[src/rtl/frame_rd_ctrl.sv]
// frame_rd_ctrl: scans one frame out of a synchronous frame memory
// into a valid/ready pixel stream through a 2-entry output buffer.
//
// Ports:
//   clk, reset       clock, asynchronous active-low reset
//   start            request to scan out one frame (sampled in IDLE)
//   rd_en, rd_addr   active-low memory read enable and address
//   rd_data          memory data, valid one cycle after a read edge
//   pix_data/valid   downstream word and its valid
//   pix_ready        downstream accept
//   pix_last         final word of the frame
//   busy             frame in progress (RUN or DRAIN)
//   frame_done       one-cycle pulse after the last word is accepted
module frame_rd_ctrl #(
    parameter int DATA_WIDTH = 16,
    parameter int ADDR_WIDTH = 3,
    parameter int FRAME_LEN  = 8
) (
    input  logic                  clk,
    input  logic                  reset,
    input  logic                  start,
    output logic                  rd_en,
    output logic [ADDR_WIDTH-1:0] rd_addr,
    input  logic [DATA_WIDTH-1:0] rd_data,
    output logic [DATA_WIDTH-1:0] pix_data,
    output logic                  pix_valid,
    input  logic                  pix_ready,
    output logic                  pix_last,
    output logic                  busy,
    output logic                  frame_done
);

    typedef enum logic [1:0] {
        IDLE,
        RUN,
        DRAIN
    } state_t;

    localparam logic [ADDR_WIDTH-1:0] LAST_ADDR =
        ADDR_WIDTH'(FRAME_LEN - 1);

    state_t                  state;
    logic [ADDR_WIDTH-1:0]   addr_q;
    logic                    pend;
    logic                    pend_last;
    logic [1:0]              count;
    logic [DATA_WIDTH-1:0]   b0_data;
    logic [DATA_WIDTH-1:0]   b1_data;
    logic                    b0_last;
    logic                    b1_last;

    logic                    pop;
    logic                    push;
    logic                    room;
    logic                    issue;

    assign pop  = (count != 2'd0) && pix_ready;
    assign push = pend;

    // A word leaving the buffer on this edge frees its slot, which is
    // what lets the stream run at one word per cycle. A full buffer
    // never issues, even while draining.
    always_comb begin
        room = 1'b0;
        case (count)
            2'd0:    room = 1'b1;
            2'd1:    room = !pend || pop;
            default: room = 1'b0;
        endcase
    end

    assign issue     = (state == RUN) && room;
    assign rd_en     = !issue;
    assign rd_addr   = addr_q;
    assign pix_valid = (count != 2'd0);
    assign pix_data  = b0_data;
    assign pix_last  = pix_valid && b0_last;
    assign busy      = (state != IDLE);

    always_ff @(posedge clk or negedge reset) begin
        if (!reset) begin
            state      <= IDLE;
            addr_q     <= '0;
            pend       <= 1'b0;
            pend_last  <= 1'b0;
            count      <= 2'd0;
            b0_data    <= '0;
            b1_data    <= '0;
            b0_last    <= 1'b0;
            b1_last    <= 1'b0;
            frame_done <= 1'b0;
        end else begin
            frame_done <= 1'b0;
            pend       <= issue;
            pend_last  <= issue && (addr_q == LAST_ADDR);

            case (state)
                IDLE: begin
                    if (start) begin
                        state  <= RUN;
                        addr_q <= '0;
                    end
                end
                RUN: begin
                    if (issue) begin
                        // Counter is cleared rather than wrapped so a
                        // full-address-space frame leaves no residue.
                        if (addr_q == LAST_ADDR) begin
                            state  <= DRAIN;
                            addr_q <= '0;
                        end else begin
                            addr_q <= addr_q + 1'b1;
                        end
                    end
                end
                DRAIN: begin
                    if (pop && b0_last) begin
                        state      <= IDLE;
                        frame_done <= 1'b1;
                    end
                end
                default: state <= IDLE;
            endcase

            case (count)
                2'd0: begin
                    if (push) begin
                        b0_data <= rd_data;
                        b0_last <= pend_last;
                        count   <= 2'd1;
                    end
                end
                2'd1: begin
                    if (push && pop) begin
                        b0_data <= rd_data;
                        b0_last <= pend_last;
                    end else if (push) begin
                        b1_data <= rd_data;
                        b1_last <= pend_last;
                        count   <= 2'd2;
                    end else if (pop) begin
                        count   <= 2'd0;
                    end
                end
                default: begin
                    if (pop) begin
                        b0_data <= b1_data;
                        b0_last <= b1_last;
                        if (push) begin
                            b1_data <= rd_data;
                            b1_last <= pend_last;
                        end else begin
                            count   <= 2'd1;
                        end
                    end
                end
            endcase
        end
    end

endmodule

[config.mk]
export PLATFORM = asap7
export DESIGN_NAME = frame_rd_ctrl
export DESIGN_NICKNAME = d
export VERILOG_FILES = /design/src/rtl/frame_rd_ctrl.sv
export SDC_FILE = /design/constraint.sdc
export NUM_CORES = 1
export LEC_CHECK = 0
export BUFFER_PORTS_ARGS = -buffer_cell BUFx2_ASAP7_75t_R
export CORE_MARGIN = 1
export CORE_UTILIZATION = 55
export CORNER = BC
export CTS_BUF_LIST = BUFx4_ASAP7_75t_R
export CTS_CLUSTER_DIAMETER = 5
export DETAILED_ROUTE_END_ITERATION = 8
export PLACE_DENSITY = 0.86
export REMOVE_ABC_BUFFERS = 1
export SYNTH_ARGS = -nofsm -noshare
export SYNTH_HDL_FRONTEND = slang
export SYNTH_SLANG_ARGS = --single-unit
[constraint.sdc]
# times in ps, capacitances in fF
create_clock -name clk -period 370 [get_ports clk]
set_input_delay 0 -clock clk [delete_from_list [all_inputs] [get_ports clk]]
set_output_delay 0 -clock clk [all_outputs]
set_load 3 [all_outputs]
==> results of run 1 <==
[sequential cells by signal (all words and copies together) (netlist names)]
register	cells
b1_last	1
pend_last	1
rd_addr	3
frame_done	1
b1_data	16
count	2
pend	1
pix_data	16
state	2
b0_last	1
[synth_stat cells (3+ instances only)]
master and n:
OA211x2_ASAP7_75t_R 18, DFFASRHQNx1_ASAP7_75t_R 44, AOI211x1_ASAP7_75t_R 17, OAI22x1_ASAP7_75t_R 3, BUFx2_ASAP7_75t_R 12, INVx1_ASAP7_75t_R 29, BUFx3_ASAP7_75t_R 3, AO21x1_ASAP7_75t_R 5
OA21x2_ASAP7_75t_R 3, AND2x2_ASAP7_75t_R 3, AOI21x1_ASAP7_75t_R 36, NAND2x1_ASAP7_75t_R 22, BUFx6f_ASAP7_75t_R 3
[power by group]
part	switching, W	internal (W)	total [W]	leakage (nW)
clock network	0.0000581	0.0000355	0.0000935	0.478
registers	0.0000959	0.000312	0.000408	5.30
logic	0.000291	0.000242	0.000533	13.5
total	0.000445	0.000590	0.00103	19.3
[per-layer routing]
metal | part of all wire | vias to the layer above | track usage | wire [µm]
M6 | 0 | 0 | 0 | 0
M3 | 0.54 | 132 | 0.175 | 341
M4 | 0.080 | 28 | 0.0270 | 51
M7 | 0 | - | 0 | 0
M2 | 0.34 | 1390 | 0.177 | 217
M1 | - | 952 | - | -
M5 | 0.039 | 0 | 0.0252 | 25
[timing repair]
item | CTS | global route
resized for setup | 0 | 0
hold buffers | 60 | 0
endpoints found under the setup margin | 0 | 0
hold endpoints to repair | 84 | 0
[worst min-delay path by stage]
stage	depth (start not counted)	startpoint	slack, ps	to
after detailed placement	3	rd_data[11]	17	b1_data[11]
final	5	start	3	rd_addr[1]
after global placement	3	rd_data[12]	16	b1_data[12]
after floorplan	0	reset	-17	b0_last
after global routing	5	start	2	rd_addr[1]
after CTS	5	start	0.9	rd_addr[1]
[critical path, stage by stage, from the launching register on]
cell	delay [ps]
DFFASRHQNx1_ASAP7_75t_R	53
BUFx3_ASAP7_75t_R	47
NAND2x1_ASAP7_75t_R	32
NOR3x1_ASAP7_75t_R	23
INVx1_ASAP7_75t_R	16
BUFx2_ASAP7_75t_R	20
[area by class of cell]
class / count / share of cell area
sequential: 44 / 0.378
multi-input combinational: 118 / 0.318
timing repair buffer: 107 / 0.178
tie: 44 / 0.0436
tap: 56 / 0.0370
inverter: 30 / 0.0307
clock buffer: 5 / 0.0116
clock inverter: 2 / 0.00330
[kinds of logic after synthesis]
logic type      count (synthesis)
xor+xnor                        2
compound gates                 84
simple gates                   32
flops                          44
other cells                     1
buf+inv                        49
[stage by stage]
step	utilization	worst slack (ps)	power [W]	area (µm²)	cells
6_report	0.746	133	0.00103	44.2	406
3_5_place_dp	0.661	140	0.000917	39.1	339
5_1_grt	0.746	122	0.00107	44.2	406
3_3_place_gp	0.661	143	0.000905	39.1	339
2_1_floorplan	-	42.2	0.000809	34.0	236
4_1_cts	0.746	135	0.00104	44.2	406
==> run summary, run 1 <==
The run finished with clean final reports. After detailed routing, the number of remaining DRC violations is 0. The synthesized netlist occupies a cell area of 34.0 µm². The critical path endpoint category was an output port. The proportion of register bits with asynchronous set or reset after synthesis works out to 1.00. The tools report the root buffer cell as BUFx4_ASAP7_75t_R. Clock-pin slew was measured on the worst setup and hold paths at 19 ps. In the layout the commonest cells are 103 x BUFx2_ASAP7_75t_R, 44 x DFFASRHQNx1_ASAP7_75t_R, 44 x TIEHIx1_ASAP7_75t_R, 36 x AOI21x1_ASAP7_75t_R, 29 x INVx1_ASAP7_75t_R. The run gives 0 as the final number of hold-violating endpoints. The logs give 6560 µV for the worst IR drop on VDD and 0 for the antenna diode count.

The logs give 59.2 µm² for the area of the core and 44 for the total number of clock tree sinks. The number of max-slew violations in the final report came out at 0. The basic-gate share of the synthesized area counting and, or, nand and nor cells is 0.0880.

The count of buffers added on input and output ports is 43. The net count of the finished layout was 370. The floorplan step set the die height to 9.86 µm.

The tools report the via count of the first global-routing pass as 2367. The clock latency on the worst-skew pair is 42 ps, and the critical-path maximum fanout is 42. In this run the critical register-to-register path is captured at b0_last. The starting utilization of the core area is 0.574, and the data required time at the worst endpoint is 370 ps. Classification of the worst setup path: flip-flop to output port.

The number of vias in the routed layout came out at 2502. The tools report the maximum clock path buffer count as 2. The critical path starts at count[1]. Hold is met by 3.45 ps.

Synthesized-area fraction occupied by ao, oa, aoi and oai cells: 0.316. Dividing the detail-routed wire length by the instance count gives 1.56 µm. The fraction of the cycle the final worst path needs was 0.639; the signal arrival time at the worst endpoint was 237 ps.

For the count of fill cells added during filler insertion, the log shows 275. The total number of yosys warnings came out at 1. Final global-route overflow total: 0.

TritonCTS built the clock tree. The logs give 138 ps for the register-to-register setup slack and 16.7 µm² for the sequential cell area in the final layout. At the pin with the least slew margin, the transition time is 139 ps. A synthesized cell averages 0.160 µm². In the post-synthesis netlist, the biggest area contributors are DFFASRHQNx1_ASAP7_75t_R 49%, AOI21x1_ASAP7_75t_R 12%, AOI211x1_ASAP7_75t_R 8.8%. Static leakage power: 19.3 nW. The detail route stage leaves a number of antenna-violating nets equal to 0. Leaving out fill and tap cells, the most frequent cell in the layout is BUFx2_ASAP7_75t_R. The first global-routing pass estimated 1060 µm of wire. The tools report the worst setup path endpoint as rd_en. The signed area change from the synthesized netlist to the final layout works out to 30.0%. The H-tree depth is 2. The tightest min-delay check is of the input pin to flip-flop type.

The worst register-to-register path begins at count[1]. The run gives 24 as the distinct cell type count after synthesis. Power spread over the standard cell area amounts to 23400 nW/µm².

For this block, the routed nets add up to 635 µm of wire. The worst path in the final design needs a cycle of 237 ps, including I/O delays and setup. The congestion estimate from routability-driven global placement came to 0.527. Before antenna repair, the detailed router went through 3 iterations. Using the TritonRoute via totals, the vias-per-cell ratio works out to 6.16. The number of cells on the worst reg-to-reg path was 4; the share of the synthesized netlist area taken by xor and xnor gates was 0.00944. STA classifies the critical path startpoint as a flip-flop. The share of the synthesized area in the top cell type is 0.491, and the overall fraction of global-route tracks in use is 0.0829. Setup repair after global routing left no endpoint under its margin. The share of layout cells above drive strength 1 is 0.406, and the peak clock frequency supported by timing is 4230 MHz. After clock tree synthesis, the setup repair step added 0 buffers. The share of synthesized cell area in full adder, half adder and majority cells came out at 0.

In the synthesized netlist the dominant register cell turns out to be DFFASRHQNx1_ASAP7_75t_R. The multi-input logic area is 14.1 µm², and the width of the chip is 9.86 µm. Entering global routing, the biggest net connects 43 pins. For the sequential-to-total area share from yosys stat, the log shows 0.491. Detailed placement ended at an HPWL of 420 µm.

The number of DRC markers after the initial detailed-route iteration is 67. The combinational family with the most area after synthesis is compound AO/OA/AOI/OAI gates. Pin placement for this block handled 44 I/O pins.

The tool flagged a number of max-cap violations equal to 0. For the final worst clock skew, the log shows 2.95 ps. The synthesized design contains 44 register bits. TritonCTS created 5 clock buffers. Summed over all instances, the cell type with the most area after synthesis is DFFASRHQNx1_ASAP7_75t_R. Counting every instance in the synthesized netlist gives 212. The floorplan step defined a die boundary enclosing 97.2 µm². The count of final setup violators was 0. The aggregate negative setup slack was 0 ps; the worst slew margin relative to its limit was 0.566.

The row count is 28.
(Power assumes the default switching activity.)
==> run 2, diff against run 1 <==
--- a/config.mk
+++ b/config.mk
@@ -5,6 +5,7 @@
 export SDC_FILE = /design/constraint.sdc
 export NUM_CORES = 1
 export LEC_CHECK = 0
+export ABC_AREA = 1
 export BUFFER_PORTS_ARGS = -buffer_cell BUFx2_ASAP7_75t_R
 export CORE_MARGIN = 1
 export CORE_UTILIZATION = 55
==> constraint.sdc (replaced) <==
# times in ps, capacitances in fF
create_clock -name clk -period 247 [get_ports clk]
set_input_delay 0 -clock clk [delete_from_list [all_inputs] [get_ports clk]]
set_output_delay 0 -clock clk [all_outputs]
set_load 3 [all_outputs]
==> run 2 against run 1 <==
Net effect:
- global-route usage is 0.40 points lower
- clock power rose by 64%
- clock skew is 0.14 ps higher
- power grew 49%
- count of clock-buffer cells in the layout unchanged
- sequential share of layout area fell by 0.35 points
- final cell count grew 9.1%
- worst setup slack got worse by 110 ps
- combinational power increased by 62%
- synthesized cell count up 21%
- critical path depth up 1
- critical path type is now flip-flop to flip-flop
- critical endpoint is now b1_data[4]
- highest routed layer unchanged
==> run summary, run 2 <==
The setup path with the least slack is of type flip-flop to flip-flop. STA puts the critical path data required time at 278 ps. The count of input and output buffers works out to 43.

Counting instances in the post-synthesis netlist gives the leading cell types as 46 x NOR2x1_ASAP7_75t_R, 44 x DFFASRHQNx1_ASAP7_75t_R, 42 x INVx1_ASAP7_75t_R. The share of the synthesized area in the top cell type came out at 0.473. The proportion of register bits with asynchronous set or reset after synthesis came out at 1.00. For the via count of the first global-routing pass, the log shows 2459. Cell family with the largest share of critical-path delay: simple AND/OR/NAND/NOR gates.

Routability-driven placement finished with a final weighted congestion of 0.539. The final worst clock skew came out at 3.09 ps. For this run, design rule violations remaining after detail routing come to 0.

The tools report the number of vias in the routed layout as 2454. The number of logic stages on the critical path including buffering was 6. The number of max-cap violations is 0. The run gives 386 as the number of instances in the placed design.

The run finished with clean final reports. The number of max-slew violations in the final report was 0; the height of the die was 10.0 µm. The wire length reported by the detailed router was 613 µm. The final routed wire length divided by cell count was 1.38 µm. Commonest non-fill, non-tap cell in the layout: BUFx2_ASAP7_75t_R. Summed over all nets, the half-perimeter wirelength after detailed placement is 421 µm. For the overall fraction of global-route tracks in use, the log shows 0.0790. After clock tree synthesis, the clock-pin slew on the worst setup and hold paths is 20 ps. The critical-path maximum fanout is 33, and the netlist area before placement is 35.3 µm². Entering global routing, the biggest net connects 40 pins. In this run the static leakage power is 19.8 nW. The logs give 1040 µm for the global-route wire length before repair and 1 for the total number of yosys warnings. For the sequential-to-total area share from yosys stat, the log shows 0.473.

Prior to clock tree synthesis, the placed netlist has a worst setup slack of 43.8 ps. Static timing analysis puts the maximum clock frequency at 4480 MHz. The total power of the final layout is 0.00155 W, and the H-tree depth is 2. Counting instances, the worst hold path has a depth of 4.

The average cell area after synthesis is 0.138 µm², and the worst IR drop on VDD is 9490 µV. The starting utilization of the core area was 0.568. Summed over all failing endpoints, the final setup total negative slack is 0 ps. The critical path buffer and inverter count is 1, and the number of top-level pins is 44. At the later pin of the worst-skew pair, clock insertion delay measures 43 ps. Signed area change from the synthesized netlist to the final layout: 26.3%. Worst hold-check path type: input pin to flip-flop.

The final number of hold-violating endpoints is 0. On the critical path, the stage with the largest delay is an instance of DFFASRHQNx1_ASAP7_75t_R. In this run the power density over the cells is 34700 nW/µm².

The count of final setup violators is 0. The critical path endpoint category is a flip-flop. The post-detailed-route count of antenna-violating nets was 0; the final setup slack of the worst path was 23.8 ps. The slew at the pin closest to its max-slew limit is 129 ps. The final global-route overflow total was 0.

The top cell types in the final layout, fill and taps aside, are 92 x BUFx2_ASAP7_75t_R, 46 x NOR2x1_ASAP7_75t_R, 44 x DFFASRHQNx1_ASAP7_75t_R, 44 x TIEHIx1_ASAP7_75t_R, 42 x INVx1_ASAP7_75t_R. The worst slew margin relative to its limit was 0.598. The first detailed-routing pass ran for 2 iterations. The number of antenna diodes in the final layout is 0.

In this run the clock root is driven by a BUFx4_ASAP7_75t_R. Traced cell by cell, the critical path runs through AND2x4 -> NOR2x2 -> NAND2x2 -> NAND2x1 -> OA21x2 -> BUFx2. Largest area contributor in the netlist: DFFASRHQNx1_ASAP7_75t_R.

The tools report the startpoint class of the critical path as a flip-flop. The fraction of the cycle the final worst path needs came out at 0.903. The most used flip-flop cell after synthesis is DFFASRHQNx1_ASAP7_75t_R.

The largest stage delay on the critical path was 75 ps. For the number of DRC markers after the initial detailed-route iteration, the log shows 35. In this run the standard cell core region covers 62.2 µm². Data on the critical path arrives at its endpoint at 255 ps. Sorting the synthesized cells by area gives the leading types as DFFASRHQNx1_ASAP7_75t_R 47%, NOR2x1_ASAP7_75t_R 11%, AO21x1_ASAP7_75t_R 7.4%. The maximum clock path buffer count came out at 2.

In this run, synthesis produced a sequential element count of 44. After technology mapping, the gate count stands at 256. For this design, the sink count on the clock tree is 44.

The share of layout cells above drive strength 1 was 0.361; the die area was 100 µm². Yosys instantiated no cell more often than NOR2x1_ASAP7_75t_R. Excluding fillers, the count of instances in the completed layout stands at 443.

The run gives 404 as the net count of the finished layout. The tools report the number of CTS-inserted buffers as 5. Setup repair after global routing left no endpoint under its margin. The post-detailed-route via-to-cell ratio was 5.54; the width of the chip was 10.0 µm. Number of cells on the worst reg-to-reg path: 6. TritonCTS built the clock tree. The time the worst path needs with I/O delays and setup is 223 ps.

In this run, distinct cell masters in the synthesized netlist total 25. The row count came out at 29.
==> run 2: cell count changes in the layout (fill, tap and decap cells not counted), moves of 11 or more <==
cell / change
AO21x2_ASAP7_75t_R: +12
AOI21x1_ASAP7_75t_R: -31
NOR2x1_ASAP7_75t_R: +46
AOI211x1_ASAP7_75t_R: -17
OA211x2_ASAP7_75t_R: -18
AO21x1_ASAP7_75t_R: +25
INVx1_ASAP7_75t_R: +13
BUFx2_ASAP7_75t_R: -11
==> run 2: routing by layer <==
layer | up-vias | part of all wire | routed length [µm] | GRT usage
M4 | 29 | 0.090 | 55 | 0.0257
M7 | - | 0 | 0 | 0
M5 | 0 | 0.041 | 25 | 0.0243
M2 | 1310 | 0.36 | 218 | 0.160
M6 | 0 | 0 | 0 | 0
M3 | 121 | 0.51 | 314 | 0.173
M1 | 994 | - | - | -
==> run 2: cells by family after synthesis <==
kind of cell | synth area share
compound gates | 0.185
other cells | 0.00124
buf+inv | 0.112
xor+xnor | 0.00454
simple gates | 0.225
flops | 0.473
==> run 2: timing repair <==
item	in CTS	in global routing
endpoints found under the setup margin	0	0
setup buffers	0	0
gates resized for setup	0	0
endpoints found under the hold margin	81	0
hold buffers	49	0
==> run 2: cell type report <==
cell class                 count  area [µm²]
multi-input combinational    150        14.6
clock buffer                   5       0.510
timing repair buffer          94        6.88
clock inverter                 3       0.262
tap                           58        1.69
fill                         336        17.6
sequential                    44        16.7
tie                           44        1.92
inverter                      45        2.01
==> run 2: power breakdown <==
group          internal (W)  switching [W]
Sequential         0.000440      0.0000911
Clock             0.0000569      0.0000966
Combinational      0.000397       0.000465
Total              0.000894       0.000653
==> run 2: path summary, 6_finish.rpt <==
kind                       startpoint      endpoint  slack [ps]
max                          count[1]    b1_data[4]          24
min                         pix_ready    frame_done           3
max reg2reg                  count[1]    b1_data[4]          24
min reg2reg                 pend_last       b1_last          35
max in group asynchronous       reset  pix_data[15]         182
min in group asynchronous       reset     pend_last           9
==> run 2: metrics by stage <==
stage / util / hold slack, ps / cell area, µm²
2_1_floorplan: - / -16.9 / 35.2
3_3_place_gp: 0.647 / 18.3 / 40.2
3_5_place_dp: 0.647 / 18.5 / 40.2
4_1_cts: 0.717 / 2.89 / 44.6
5_1_grt: 0.717 / 2.57 / 44.6
6_report: 0.717 / 2.65 / 44.6
==> run 2: tightest hold or removal path: stages <==
cell,delay [ps]
BUFx2_ASAP7_75t_R,11
BUFx2_ASAP7_75t_R,17
BUFx2_ASAP7_75t_R,18
AND4x1_ASAP7_75t_R,13
